This design was run with a modified .lib file in place of the original IHP SG13G2 PDK's. Gate delays, capacitances and power were changed (see the excerpt below), so these are not the results of the original IHP SG13G2. The PDK's .lef, .gds and wire RC files are unchanged.

--- src/rtl/imem_loader_pkg.sv ---
// Shared definitions for the instruction-memory loader: default widths,
// read latency and the control-FSM state encoding.
package imem_loader_pkg;

  localparam int IMEM_ADDR_W   = 8;
  localparam int IMEM_DATA_W   = 32;
  localparam int IMEM_READ_LAT = 2;

  typedef enum logic [1:0] {
    ST_IDLE   = 2'd0,
    ST_LOAD   = 2'd1,
    ST_VERIFY = 2'd2,
    ST_DONE   = 2'd3
  } imem_state_e;

endpackage

--- src/rtl/imem_read_tracker.sv ---
// Follows outstanding instruction-memory reads through a READ_LAT-deep valid
// shift register and folds each returned word into the read checksum.
module imem_read_tracker
  import imem_loader_pkg::*;
#(
  parameter int DATA_W   = IMEM_DATA_W,
  parameter int READ_LAT = IMEM_READ_LAT
) (
  input  logic              clk,
  input  logic              rst,
  input  logic              clear,
  input  logic              rd_issue,
  input  logic [DATA_W-1:0] mem_q,
  output logic [DATA_W-1:0] rd_csum,
  output logic              idle
);

  // Bit i set: a read address was on the bus i+1 cycles ago.
  logic [READ_LAT-1:0] vld_sr;

  // Advance the valid pipeline; the oldest stage marks mem_q as valid now.
  always_ff @(posedge clk or negedge rst) begin
    if (!rst) begin
      vld_sr  <= '0;
      rd_csum <= '0;
    end else if (clear) begin
      vld_sr  <= '0;
      rd_csum <= '0;
    end else begin
      vld_sr[0] <= rd_issue;
      for (int i = 1; i < READ_LAT; i++) vld_sr[i] <= vld_sr[i-1];
      if (vld_sr[READ_LAT-1]) rd_csum <= rd_csum ^ mem_q;
    end
  end

  assign idle = ~|vld_sr;

endmodule

--- src/rtl/imem_loader.sv ---
// Streams words from a valid/ready source into instruction memory, then reads
// the memory back and compares XOR checksums of written and returned data.
//
// Handshake: a word transfers on a rising edge where in_valid and in_ready are
// both high; in_ready depends only on state, never on in_valid, and the source
// holds in_data stable while in_valid is high and in_ready is low.
module imem_loader
  import imem_loader_pkg::*;
#(
  parameter int ADDR_W   = IMEM_ADDR_W,
  parameter int DATA_W   = IMEM_DATA_W,
  parameter int READ_LAT = IMEM_READ_LAT
) (
  input  logic              clk,
  input  logic              rst,
  input  logic              start,
  input  logic [ADDR_W-1:0] word_count,
  input  logic              in_valid,
  input  logic [DATA_W-1:0] in_data,
  output logic              in_ready,
  output logic [ADDR_W-1:0] mem_address,
  output logic [DATA_W-1:0] mem_data,
  output logic              mem_wren,
  input  logic [DATA_W-1:0] mem_q,
  output logic              busy,
  output logic              done,
  output logic              error,
  output imem_state_e       state_dbg
);

  imem_state_e       state, state_nxt;
  logic [ADDR_W-1:0] count;
  logic [ADDR_W-1:0] idx;        // write index in LOAD, read index in VERIFY
  logic [DATA_W-1:0] wr_csum;
  logic [DATA_W-1:0] rd_csum;
  logic              rd_present; // mem_address currently carries a read
  logic              all_issued;
  logic              trk_idle;
  logic              accept;
  logic              wr_hs;
  logic              last_idx;
  logic              verify_end;

  assign accept     = start && (state == ST_IDLE);
  assign wr_hs      = in_valid && (state == ST_LOAD);
  assign last_idx   = (idx == count - 1'b1);
  assign verify_end = (state == ST_VERIFY) && all_issued && !rd_present && trk_idle;
  assign state_dbg  = state;

  // State register.
  always_ff @(posedge clk or negedge rst) begin
    if (!rst) state <= ST_IDLE;
    else      state <= state_nxt;
  end

  // Next-state and state-decoded outputs.
  always_comb begin
    state_nxt = state;
    in_ready  = 1'b0;
    busy      = 1'b1;
    done      = 1'b0;
    case (state)
      ST_IDLE: begin
        busy = 1'b0;
        if (start) state_nxt = (word_count == '0) ? ST_DONE : ST_LOAD;
      end
      ST_LOAD: begin
        in_ready = 1'b1;
        if (in_valid && last_idx) state_nxt = ST_VERIFY;
      end
      ST_VERIFY: begin
        if (verify_end) state_nxt = ST_DONE;
      end
      ST_DONE: begin
        done      = 1'b1;
        state_nxt = ST_IDLE;
      end
      default: state_nxt = ST_IDLE;
    endcase
  end

  // Datapath: latch the job, register memory writes/reads, keep checksums.
  always_ff @(posedge clk or negedge rst) begin
    if (!rst) begin
      count       <= '0;
      idx         <= '0;
      wr_csum     <= '0;
      error       <= 1'b0;
      all_issued  <= 1'b0;
      rd_present  <= 1'b0;
      mem_address <= '0;
      mem_data    <= '0;
      mem_wren    <= 1'b0;
    end else begin
      mem_wren   <= 1'b0;
      rd_present <= 1'b0;
      if (accept) begin
        count      <= word_count;
        idx        <= '0;
        wr_csum    <= '0;
        error      <= 1'b0;
        all_issued <= 1'b0;
      end
      if (wr_hs) begin
        mem_address <= idx;
        mem_data    <= in_data;
        mem_wren    <= 1'b1;
        wr_csum     <= wr_csum ^ in_data;
        // The index restarts at zero so VERIFY can reuse it for reads.
        idx         <= last_idx ? '0 : idx + 1'b1;
      end
      if ((state == ST_VERIFY) && !all_issued) begin
        mem_address <= idx;
        rd_present  <= 1'b1;
        idx         <= idx + 1'b1;
        if (last_idx) all_issued <= 1'b1;
      end
      if (verify_end) error <= (wr_csum != rd_csum);
    end
  end

  imem_read_tracker #(
    .DATA_W   (DATA_W),
    .READ_LAT (READ_LAT)
  ) u_read_tracker (
    .clk      (clk),
    .rst      (rst),
    .clear    (accept),
    .rd_issue (rd_present),
    .mem_q    (mem_q),
    .rd_csum  (rd_csum),
    .idle     (trk_idle)
  );

endmodule
--- config.mk ---
export PLATFORM = ihp-sg13g2
export DESIGN_NAME = imem_loader
export DESIGN_NICKNAME = d
export VERILOG_FILES = /design/src/rtl/imem_loader_pkg.sv /design/src/rtl/imem_read_tracker.sv /design/src/rtl/imem_loader.sv
export SDC_FILE = /design/constraint.sdc
export NUM_CORES = 1
export LEC_CHECK = 0
export BUFFER_PORTS_ARGS = -buffer_cell sg13g2_buf_2
export CORE_MARGIN = 25
export CORE_UTILIZATION = 40
export DETAILED_ROUTE_END_ITERATION = 6
export LIB_FILES = /design/modified/sg13g2_stdcell_typ_1p20V_25C.lib
export PLACE_DENSITY = 0.61
export SETUP_SLACK_MARGIN = 0.2
export SYNTH_ARGS = -nofsm -noshare
export SYNTH_HDL_FRONTEND = slang
export SYNTH_SLANG_ARGS = --single-unit
--- constraint.sdc ---
create_clock -name clk -period 1.59 [get_ports clk]
set_input_delay 0.318 -clock clk [delete_from_list [all_inputs] [get_ports clk]]
set_output_delay 0.318 -clock clk [all_outputs]
set_load 0.005 [all_outputs]
--- ihp-sg13g2_excerpts/config.mk ---
# Some lines of ihp-sg13g2/config.mk
# The design's config.mk overrides what is set with ?=.
export DONT_USE_CELLS += \
sg13g2_lgcp_1 \
sg13g2_sighold \
sg13g2_slgcp_1 \
sg13g2_dfrbp_2
export IO_PLACER_V ?= Metal2
export IO_PLACER_H ?= Metal3
export MIN_ROUTING_LAYER    ?= Metal2
export MAX_ROUTING_LAYER    ?= Metal5
--- ihp-sg13g2_excerpts/tech.lef ---
# Some lines of ihp-sg13g2/lef/sg13g2_tech.lef
LAYER Metal2
  TYPE ROUTING ;
  DIRECTION VERTICAL ;
  PITCH 0.48 ;
  WIDTH 0.20 ;
END Metal2
LAYER Metal3
  TYPE ROUTING ;
  DIRECTION HORIZONTAL ;
  PITCH 0.42 ;
  WIDTH 0.20 ;
END Metal3
LAYER Metal4
  TYPE ROUTING ;
  DIRECTION VERTICAL ;
  PITCH 0.48 ;
  WIDTH 0.20 ;
END Metal4
LAYER Metal5
  TYPE ROUTING ;
  DIRECTION HORIZONTAL ;
  PITCH 0.42 ;
  WIDTH 0.20 ;
END Metal5
# Some lines of ihp-sg13g2/lef/sg13g2_stdcell.lef
SITE CoreSite
  CLASS CORE ;
  SIZE 0.48 BY 3.78 ;
END CoreSite
--- ihp-sg13g2_excerpts/setRC.tcl ---
# Some lines of ihp-sg13g2/setRC.tcl
# Resistance in kohm and capacitance in pF, per um of wire. Final timing uses extracted values instead.
set_layer_rc -layer Metal2 -resistance 2.53519E-03 -capacitance 1.69121E-04
set_layer_rc -layer Metal3 -resistance 1.54329E-03 -capacitance 1.82832E-04
set_layer_rc -layer Metal4 -resistance 6.31424E-04 -capacitance 1.66454E-04
set_layer_rc -layer Metal5 -resistance 6.84051E-04 -capacitance 8.57431E-05
set_wire_rc -signal -resistance 2.07259E-03 -capacitance 1.73072E-04
set_wire_rc -clock -resistance 2.48603E-03 -capacitance 1.44812E-04
--- ihp-sg13g2_excerpts/modified/cells.lib ---
/* modified .lib: these are not the original PDK's values */
/* An excerpt, not the whole library; the values are the modified ones that the flow read. It holds,
   for a selection of cell families, the type with the most instances after synthesis. Some cells of
   the worst setup path after synthesis are included. Delay tables are given for some arcs of that
   path, cut to the rows and columns near its slews and loads. Where several tables fit an arc's
   edges, the slowest sets its delay; tables that set no delay on this path are left out. The other
   tables are samples, cut to their first index points. Everything else is left out. */
/* /design/modified/sg13g2_stdcell_typ_1p20V_25C.lib (modified) */
library (sg13g2_stdcell_typ_1p20V_25C) {
  delay_model : table_lookup;
  capacitive_load_unit (1,pf);
  leakage_power_unit : "1pW";
  time_unit : "1ns";
  voltage_unit : "1V";
  nom_voltage : 1.2;
  power_lut_template (POWER_7x7ds1) {
    variable_1 : input_transition_time;
    variable_2 : total_output_net_capacitance;
  }
  lu_table_template (TIMING_DELAY_7x7ds1) {
    variable_1 : input_net_transition;
    variable_2 : total_output_net_capacitance;
  }
  power_lut_template (passive_POWER_7x1ds1) {
    variable_1 : input_transition_time;
  }
  cell (sg13g2_a22oi_1) {
    area : 10.8486;
    cell_leakage_power : 101.371;
    pin (Y) {
      direction : "output";
      function : "!((A1*A2)+(B1*B2))";
      max_capacitance : 0.3;
      timing () {
        related_pin : "A1";
        timing_sense : negative_unate;
        timing_type : combinational;
        cell_rise (TIMING_DELAY_7x7ds1) {
          index_1 ("0.0186, 0.0966, 0.174");
          index_2 ("0.001, 0.0234, 0.039");
          values ( \
            "0.0367712, 0.126174, 0.187504", \
            "0.055779, 0.148822, 0.210406", \
            "0.0670823, 0.167674, 0.229808" \
          );
        }
      }
    }
    pin (A1) {
      direction : "input";
      capacitance : 0.00276221;
      rise_capacitance : 0.00274171;
      fall_capacitance : 0.00278272;
    }
    pin (A2) {
      direction : "input";
      capacitance : 0.00275516;
      rise_capacitance : 0.00280088;
      fall_capacitance : 0.00270945;
    }
    pin (B1) {
      direction : "input";
      capacitance : 0.0027037;
      rise_capacitance : 0.00282579;
      fall_capacitance : 0.00258162;
    }
    pin (B2) {
      direction : "input";
      capacitance : 0.0026837;
      rise_capacitance : 0.00274012;
      fall_capacitance : 0.00262728;
    }
  }
  cell (sg13g2_and2_1) {
    area : 9.072;
    cell_leakage_power : 67.4289;
    pin (X) {
      direction : "output";
      function : "(A*B)";
      max_capacitance : 0.3;
      timing () {
        related_pin : "A";
        timing_sense : positive_unate;
        timing_type : combinational;
        cell_rise (TIMING_DELAY_7x7ds1) {
          index_1 ("0.0186, 0.0966");
          index_2 ("0.001, 0.0234");
          values ( \
            "0.051712, 0.105364", \
            "0.07682, 0.131231" \
          );
        }
      }
    }
    pin (A) {
      direction : "input";
      capacitance : 0.0019832;
      rise_capacitance : 0.00198461;
      fall_capacitance : 0.00198178;
    }
    pin (B) {
      direction : "input";
      capacitance : 0.00197817;
      rise_capacitance : 0.00201981;
      fall_capacitance : 0.00193654;
    }
  }
  cell (sg13g2_buf_1) {
    area : 7.2576;
    cell_leakage_power : 66.1902;
    pin (X) {
      direction : "output";
      function : "A";
      max_capacitance : 0.3;
    }
    pin (A) {
      direction : "input";
      capacitance : 0.0024671;
      rise_capacitance : 0.00249908;
      fall_capacitance : 0.00243511;
    }
  }
  cell (sg13g2_buf_4) {
    area : 14.5152;
    pin (X) {
      direction : "output";
      function : "A";
      max_capacitance : 1.2;
      timing () {
        related_pin : "A";
        timing_sense : positive_unate;
        timing_type : combinational;
        cell_rise (TIMING_DELAY_7x7ds1) {
          index_1 ("0.0186, 0.0966");
          index_2 ("0.001, 0.0936, 0.156");
          values ( \
            "0.0673196, 0.139148, 0.180969", \
            "0.106934, 0.179886, 0.22149" \
          );
        }
      }
    }
    pin (A) {
      direction : "input";
      capacitance : 0.00403534;
      rise_capacitance : 0.00420653;
      fall_capacitance : 0.00386417;
    }
  }
  cell (sg13g2_dfrbpq_1) {
    area : 48.9888;
    cell_leakage_power : 372.677;
    pin (Q) {
      direction : "output";
      function : "IQ";
      max_capacitance : 0.3;
      timing () {
        related_pin : "CLK";
        timing_sense : non_unate;
        timing_type : rising_edge;
        cell_rise (TIMING_DELAY_7x7ds1) {
          index_1 ("0.0186, 0.0966");
          index_2 ("0.001, 0.0234, 0.039");
          values ( \
            "0.0859716, 0.121856, 0.14568", \
            "0.106636, 0.142836, 0.166724" \
          );
        }
      }
    }
    pin (CLK) {
      direction : "input";
      capacitance : 0.00271429;
      rise_capacitance : 0.00290996;
      fall_capacitance : 0.002486;
      internal_power () {
        rise_power (passive_POWER_7x1ds1) {
          index_1 ("0.0186, 0.0966");
          values ( \
            "0.0082851, 0.00799537" \
          );
        }
      }
    }
    pin (D) {
      direction : "input";
      capacitance : 0.00139123;
      rise_capacitance : 0.00138134;
      fall_capacitance : 0.00140113;
    }
    pin (RESET_B) {
      direction : "input";
      capacitance : 0.00498493;
      rise_capacitance : 0.00499466;
      fall_capacitance : 0.00497681;
    }
    ff (IQ,IQN) {
      clear : "RESET_B'";
      clocked_on : "CLK";
      next_state : "D";
    }
  }
  cell (sg13g2_inv_1) {
    area : 5.4432;
    cell_leakage_power : 33.3917;
    pin (Y) {
      direction : "output";
      function : "!(A)";
      max_capacitance : 0.3;
    }
    pin (A) {
      direction : "input";
      capacitance : 0.00289612;
      rise_capacitance : 0.00294839;
      fall_capacitance : 0.00284387;
    }
  }
  cell (sg13g2_inv_2) {
    area : 7.2576;
    pin (Y) {
      direction : "output";
      function : "!(A)";
      max_capacitance : 0.6;
      timing () {
        related_pin : "A";
        timing_sense : negative_unate;
        timing_type : combinational;
        cell_rise (TIMING_DELAY_7x7ds1) {
          index_1 ("0.0186, 0.0966");
          index_2 ("0.001, 0.0468, 0.078");
          values ( \
            "0.0130537, 0.0615405, 0.0931108", \
            "0.0245744, 0.0925027, 0.125339" \
          );
        }
      }
    }
    pin (A) {
      direction : "input";
      capacitance : 0.00573163;
      rise_capacitance : 0.00583416;
      fall_capacitance : 0.00562908;
    }
  }
  cell (sg13g2_mux2_1) {
    area : 18.144;
    cell_leakage_power : 140.413;
    pin (X) {
      direction : "output";
      function : "(!S*A0)+(S*A1)";
      max_capacitance : 0.3;
      timing () {
        related_pin : "A0";
        timing_sense : positive_unate;
        timing_type : combinational;
        cell_rise (TIMING_DELAY_7x7ds1) {
          index_1 ("0.0186, 0.0966");
          index_2 ("0.001, 0.0234");
          values ( \
            "0.0536561, 0.101618", \
            "0.0777754, 0.125964" \
          );
        }
      }
    }
    pin (A0) {
      direction : "input";
      capacitance : 0.00291958;
      rise_capacitance : 0.00296416;
      fall_capacitance : 0.00287498;
    }
    pin (A1) {
      direction : "input";
      capacitance : 0.00302884;
      rise_capacitance : 0.00307325;
      fall_capacitance : 0.00298444;
    }
    pin (S) {
      direction : "input";
      capacitance : 0.00530283;
      rise_capacitance : 0.00535142;
      fall_capacitance : 0.00525423;
    }
  }
  cell (sg13g2_nand2_1) {
    area : 7.2576;
    cell_leakage_power : 60.9342;
    pin (Y) {
      direction : "output";
      function : "!(A*B)";
      max_capacitance : 0.3;
    }
    pin (A) {
      direction : "input";
      capacitance : 0.00268391;
      rise_capacitance : 0.00272271;
      fall_capacitance : 0.00264512;
    }
    pin (B) {
      direction : "input";
      capacitance : 0.00276965;
      rise_capacitance : 0.00287931;
      fall_capacitance : 0.00265999;
    }
  }
  cell (sg13g2_nand3_1) {
    area : 9.072;
    pin (Y) {
      direction : "output";
      function : "!(A*B*C)";
      max_capacitance : 0.3;
      timing () {
        related_pin : "C";
        timing_sense : negative_unate;
        timing_type : combinational;
        cell_rise (TIMING_DELAY_7x7ds1) {
          index_1 ("0.0186, 0.0966");
          index_2 ("0.001, 0.0234, 0.039");
          values ( \
            "0.0310727, 0.0949352, 0.138047", \
            "0.0611361, 0.138196, 0.182205" \
          );
        }
      }
    }
    pin (A) {
      direction : "input";
      capacitance : 0.00267819;
      rise_capacitance : 0.00271164;
      fall_capacitance : 0.00264473;
    }
    pin (B) {
      direction : "input";
      capacitance : 0.00279883;
      rise_capacitance : 0.00289687;
      fall_capacitance : 0.00270079;
    }
    pin (C) {
      direction : "input";
      capacitance : 0.00277063;
      rise_capacitance : 0.00288323;
      fall_capacitance : 0.00265802;
    }
  }
  cell (sg13g2_nor2_1) {
    area : 7.2576;
    cell_leakage_power : 43.9495;
    pin (Y) {
      direction : "output";
      function : "!(A+B)";
      max_capacitance : 0.3;
    }
    pin (A) {
      direction : "input";
      capacitance : 0.00328393;
      rise_capacitance : 0.00325315;
      fall_capacitance : 0.00331471;
    }
    pin (B) {
      direction : "input";
      capacitance : 0.00315258;
      rise_capacitance : 0.00323219;
      fall_capacitance : 0.00307297;
    }
  }
  cell (sg13g2_nor2b_1) {
    area : 9.072;
    pin (Y) {
      direction : "output";
      function : "!(A+!B_N)";
      max_capacitance : 0.3;
      timing () {
        related_pin : "B_N";
        timing_sense : positive_unate;
        timing_type : combinational;
        cell_rise (TIMING_DELAY_7x7ds1) {
          index_1 ("0.0186, 0.0966");
          index_2 ("0.001, 0.0234");
          values ( \
            "0.04601, 0.130047", \
            "0.0674746, 0.15167" \
          );
        }
      }
    }
    pin (A) {
      direction : "input";
      capacitance : 0.00315736;
      rise_capacitance : 0.00323717;
      fall_capacitance : 0.00307755;
    }
    pin (B_N) {
      direction : "input";
      capacitance : 0.0024472;
      rise_capacitance : 0.00247982;
      fall_capacitance : 0.0024146;
    }
  }
  cell (sg13g2_o21ai_1) {
    area : 9.072;
    cell_leakage_power : 78.5168;
    pin (Y) {
      direction : "output";
      function : "!((A1+A2)*B1)";
      max_capacitance : 0.3;
      timing () {
        related_pin : "B1";
        timing_sense : negative_unate;
        timing_type : combinational;
        when : "(!A1 * A2)";
        cell_fall (TIMING_DELAY_7x7ds1) {
          index_1 ("0.0186, 0.0966");
          index_2 ("0.001, 0.0234, 0.039");
          values ( \
            "0.0210674, 0.0865405, 0.130883", \
            "0.0354099, 0.113784, 0.158794" \
          );
        }
      }
      internal_power () {
        related_pin : "B1";
        rise_power (POWER_7x7ds1) {
          index_1 ("0.0186, 0.0966");
          index_2 ("0.001, 0.0234, 0.039");
          values ( \
            "0.00239933, 0.00312693, 0.00311613", \
            "0.00218205, 0.00279254, 0.00284775" \
          );
        }
      }
    }
    pin (A1) {
      direction : "input";
      capacitance : 0.0034727;
      rise_capacitance : 0.00356811;
      fall_capacitance : 0.00337729;
    }
    pin (A2) {
      direction : "input";
      capacitance : 0.00344082;
      rise_capacitance : 0.00363337;
      fall_capacitance : 0.00324827;
    }
    pin (B1) {
      direction : "input";
      capacitance : 0.00330592;
      rise_capacitance : 0.00339861;
      fall_capacitance : 0.00321323;
    }
  }
  cell (sg13g2_or2_1) {
    area : 9.072;
    cell_leakage_power : 87.3202;
    pin (X) {
      direction : "output";
      function : "(A+B)";
      max_capacitance : 0.3;
      timing () {
        related_pin : "A";
        timing_sense : positive_unate;
        timing_type : combinational;
        cell_rise (TIMING_DELAY_7x7ds1) {
          index_1 ("0.0186, 0.0966");
          index_2 ("0.001, 0.0234, 0.039");
          values ( \
            "0.055803, 0.121118, 0.164116", \
            "0.0925951, 0.158428, 0.201479" \
          );
        }
      }
    }
    pin (A) {
      direction : "input";
      capacitance : 0.00190094;
      rise_capacitance : 0.00189366;
      fall_capacitance : 0.00190821;
    }
    pin (B) {
      direction : "input";
      capacitance : 0.00176878;
      rise_capacitance : 0.0018087;
      fall_capacitance : 0.00172886;
    }
  }
  cell (sg13g2_xor2_1) {
    area : 14.5152;
    cell_leakage_power : 94.2567;
    pin (X) {
      direction : "output";
      function : "(A^B)";
      max_capacitance : 0.3;
      timing () {
        related_pin : "A";
        timing_sense : non_unate;
        timing_type : combinational;
        cell_rise (TIMING_DELAY_7x7ds1) {
          index_1 ("0.0186, 0.0966, 0.174");
          index_2 ("0.001, 0.0234");
          values ( \
            "0.0487427, 0.158254", \
            "0.0724919, 0.185727", \
            "0.0870255, 0.208853" \
          );
        }
      }
      internal_power () {
        related_pin : "B";
        rise_power (POWER_7x7ds1) {
          index_1 ("0.0186, 0.0966, 0.174");
          index_2 ("0.001, 0.0234");
          values ( \
            "0.00630832, 0.00593661", \
            "0.00568967, 0.00564039", \
            "0.00555149, 0.0055703" \
          );
        }
      }
    }
    pin (A) {
      direction : "input";
      capacitance : 0.00499838;
      rise_capacitance : 0.00505788;
      fall_capacitance : 0.00493889;
    }
    pin (B) {
      direction : "input";
      capacitance : 0.00446798;
      rise_capacitance : 0.00453859;
      fall_capacitance : 0.00439737;
    }
  }
}
The following results are with the modified .lib, not the original.
==> Cells and area after synthesis, for the excerpt's cell types <==
{ "synth_cells_by_type": {"columns": ["lib_cell", "count", "total_area_um2"], "rows": [
  ["dfrbpq_1", 128, 6270.6],
  ["nand2_1", 72, 522.5],
  ["o21ai_1", 70, 635.0],
  ["xor2_1", 69, 1001.5],
  ["nor2_1", 40, 290.3],
  ["inv_1", 38, 206.8],
  ["nand3_1", 37, 335.7],
  ["mux2_1", 15, 272.2],
  ["nor2b_1", 11, 99.8],
  ["buf_1", 11, 79.8],
  ["and2_1", 7, 63.5],
  ["buf_4", 6, 87.1],
  ["a22oi_1", 4, 43.4],
  ["or2_1", 3, 27.2],
  ["inv_2", 1, 7.3],
  ["other types (15)", 63, 765.7],
  ["total", 575, 10708.4]
]} }

==> Worst setup path after synthesis, arc by arc <==
OpenSTA, ideal clock, no wires.
{ "synth_launch": {"path_type": "in2reg", "input_arrival_ns": 0.3180} }
{ "synth_path_arcs": {"columns": ["lib_cell", "pins", "edges", "in_slew_ns", "fanout", "output_load_pF", "arc_delay_ns", "t_out_ns"], "rows": [
  ["nor2b_1", "B_N->Y", "rise->rise", 0.0000, 2, 0.0056, 0.0581, 0.3761],
  ["nand2_1", "B->Y", "rise->fall", 0.0418, 3, 0.0110, 0.0847, 0.4608],
  ["inv_2", "A->Y", "fall->rise", 0.0758, 3, 0.0100, 0.0338, 0.4947],
  ["buf_4", "A->X", "rise->rise", 0.0278, 10, 0.0345, 0.0980, 0.5927],
  ["buf_8", "A->X", "rise->rise", 0.0486, 10, 0.0288, 0.0773, 0.6700],
  ["nand2_1", "B->Y", "rise->fall", 0.0276, 3, 0.0091, 0.0715, 0.7414],
  ["nand3_1", "C->Y", "fall->rise", 0.0627, 1, 0.0034, 0.0557, 0.7971],
  ["o21ai_1", "B1->Y", "rise->fall", 0.0438, 1, 0.0014, 0.0270, 0.8241]
]} }
{ "synth_path_end": {"t_arrival_ns": 0.8241, "t_required_ns": 1.5251, "slack_ns": 0.7010} }

The following results are with the modified .lib, not the original.
==> key figures <==
Synthesis
  – Compound-Gate Fraction of Synth Area: 7.132%
  – Synth top area share: 58.56%
  – Syn Area/Cell: 18.62 sq um
  – Leading area contributor after synthesis: dfrbpq_1
  – Seq/Total Area, Yosys: 58.56%
  – Xor-xnor portion of the synthesized cell area: 10.30%
  – Synth area leaders: dfrbpq_1 (59%), xor2_1 (9.4%), o21ai_1 (5.9%)
  – Mux contribution to synthesized area: 2.728%
  – Syn nets: 651
  – Post-Synthesis Cells: 575
  – Largest family of logic cells by synthesized area: simple AND/OR/NAND/NOR gates
  – Count of cell types in the netlist: 30
  – Seq cells post-synth: 128
  – Simple-gate portion of the synthesized area: 15.86%
  – Synth warnings: 1
  – Cell Area, Synth: 0.01071 sq mm

Critical path
  – CP max stage delay: 0.13 ns
  – CP cell instances: buf_1, nor2_1, inv_1, buf_2
  – Buffers & Inverters on Critical Path: 3
  – Crit path kind: reg -> out
  – Crit end category: output pin
  – Crit-path max FO: 8
  – Slowest CP cell: buf_1
  – Worst EP required: 1.27 ns
  – Startpoint types: register
  – Critical path data arrival time: 0.79 ns
  – CP top delay family: buffers and inverters

Detailed routing
  – Drt via density: 5.751
  – Initial DRC count: 195
  – ANT nets after route: 0
  – DR vias: 4440
  – Routed len/inst: 28.49 microns
  – Remaining DRCs: 0
  – Router iterations before antenna repair: 4
  – Drt total wl: 21990 microns

Placed design
  – Gpl congestion: 0.5172
  – DP HPWL: 17290 microns
  – DP Worst Slack: 0.3480 ns
  – Port-buffer cells: 122
  – Placed insts: 723

STA
  – Final Hold Slack: 0.1026 ns
  – RSZ-0062 raised after global routing: no
  – Final period utilization: 69.84%
  – Setup TNS Final: 0 ns
  – Clock Skews: 0.02159 ns
  – Final Slew Violations: 0
  – FMAX: 900.5 MHz
  – Final Hold Fails: 0
  – Setup violators final: 0
  – Final worst slack: 0.4796 ns
  – Min Tclk post-route: 1.110 ns
  – Slew Limit Headroom: 85.84%
  – Worst slew pin tran: 0.3550 ns
  – Max-fanout violation count: 1

Final layout
  – Filler cells: 1442
  – Most frequent cells in the layout: buf_2 (129), dfrbpq_1 (128), nand2_1 (72), o21ai_1 (70), xor2_1 (69)
  – Antenna cells: 0
  – Final nets: 850
  – Layout area overhead: 25.14%
  – Area occupied by multi-input gates: 0.003857 sq mm
  – Share of layout cells above drive strength 1: 23.96%
  – Final std cells w/o fill: 772
  – Storage cell area: 0.006271 sq mm
  – Most common cell after layout, fill and taps aside: buf_2

Clocking
  – Num CTS Buffers: 49
  – Clk Latency, worst-skew pair: 0.37 ns
  – # hold bufs at CTS: 0
  – Post-CTS setup buffers: 0
  – H-Tree Depth: 5
  – Post-CTS sizing: 0
  – Root Driver: buf_8
  – Clk buf depth: 3
  – CTS Sinks: 128
  – CTS tree: done
  – Reg clk slew, reported paths: 0.02 ns

Global route
  – Grt total ovfl: 0
  – Largest net degree at the start of global routing: 17
  – Total GRT Usage: 6.629%
  – Initial antenna violation count: 0
  – First-pass GRT wire length: 33840 microns
  – Vias in the first global route: 4953

Pwr
  – NetSw: 0.003146 W
  – Clock power share: 33.3%
  – Pwr/cell area: 874.0 mW/mm^2
  – Gate power share: 22.9%
  – Internal: 0.008567 W
  – Net Sw Frac: 26.86%
  – Sequential share of power: 43.8%
  – Worst vdd ir: 11.79 mV
  – Leakage power: 406.5 nW

Run
  – Max Cap Viol: 0

Floorplanning
  – Std cell rows: 42
  – Core Box Area: 0.02583 sq mm
  – Die Ht: 213.6 microns
  – # IOs: 123
  – Tap cells: 0
  – Die area: 0.04563 sq mm
  – Die width: 213.6 microns
  – Initial Util: 41.45%

Hold path
  – Min-delay worst type: in -> reg

Outcome
  – Violated checks: fanout limit
  – Status: finished with violations
-- per-stage QoR --
stage | cell area, sq um | util [%] | total power [W]
after global routing | 13400 | 51.88 | 0.01241
after global placement | 11900 | 46.05 | 0.007795
after floorplan | 10710 | - | 0.006859
after detailed placement | 11900 | 46.05 | 0.007868
after CTS | 13400 | 51.88 | 0.01182
final | 13400 | 51.88 | 0.01171
-- worst register-to-register path, stage by stage (launching register included) --
cell and delay, ns:
dfrbpq_1 0.12, or4_1 0.24, nor2_2 0.05, a22oi_1 0.04
a221oi_1 0.23, and3_1 0.24, nor3_1 0.05
-- cells by family after synthesis --
family          after synthesis
compound gates               81
xor+xnor                     76
buf+inv                      70
flops                       128
mux                          16
simple gates                204
-- power groups by stage --
stage,Combinational [W],Sequential (W),Clock (W)
floorplan,0.00188,0.00498,0
global placement,0.00266,0.00514,0
detailed placement,0.00271,0.00515,0
CTS,0.00274,0.00515,0.00394
global route,0.00304,0.00525,0.00412
finish,0.00268,0.00513,0.00391
-- state kept, by name, indices dropped and copies added (netlist names) --
name	count
mem_data	32
state_dbg	2
count	8
rd_present	1
u_read_tracker.vld_sr	2
mem_wren	1
idx	8
error	1
wr_csum	32
mem_address	8
all_issued	1
u_read_tracker.rd_csum	32
-- worst paths after layout --
check                                   start                   endpoint  slack [ns]  cells after the start
worst max-delay path             state_dbg[0]                       busy        0.48                      4
worst min-delay path            word_count[5]                   count[5]        0.10                      3
worst max register to register       count[0]                     idx[4]        0.55                      6
worst min register to register     rd_present   u_read_tracker.vld_sr[0]        0.16                      1
max in group asynchronous                 rst               mem_data[15]        0.99                      4
min in group asynchronous                 rst  u_read_tracker.rd_csum[7]        0.24                      2
-- cells in the mapped netlist --
| library cell | instances |
|---|---|
| dfrbpq_1 | 128 |
| nand2_1 | 72 |
| o21ai_1 | 70 |
| xor2_1 | 69 |
| nor2_1 | 40 |
| inv_1 | 38 |
| nand3_1 | 37 |
| mux2_1 | 15 |
| buf_1 | 11 |
| nor2b_1 | 11 |
| nor4_1 | 11 |
| buf_2 | 9 |
| nor3_1 | 9 |
| and2_1 | 7 |
| nand4_1 | 7 |
| xnor2_1 | 7 |
| buf_4 | 6 |
| buf_8 | 5 |
| a22oi_1 | 4 |
| a21oi_1 | 3 |
| a221oi_1 | 3 |
| or2_1 | 3 |
| nand2b_1 | 2 |
| nand3b_1 | 2 |
| a21oi_2 | 1 |
| and3_1 | 1 |
| inv_2 | 1 |
| mux2_2 | 1 |
| nor2_2 | 1 |
| or4_1 | 1 |
-- final cells by class --
class | instances | share of cell area, %
Inverter | 39 | 1.598
Clock buffer | 49 | 11.22
Multi-Input combinational cell | 377 | 28.78
Sequential cell | 128 | 46.79
Timing Repair Buffer | 179 | 11.60
-- per-layer routing --
metal | vias up | track usage, % | routed length, microns
Metal4 | 2 | 0.04834 | 299
Metal2 | 1986 | 16.66 | 12170
Metal3 | 55 | 10.47 | 9518
Metal1 | 2397 | - | -
Metal5 | - | 0 | 5
No activity file was read; power rests on OpenSTA's default activity.
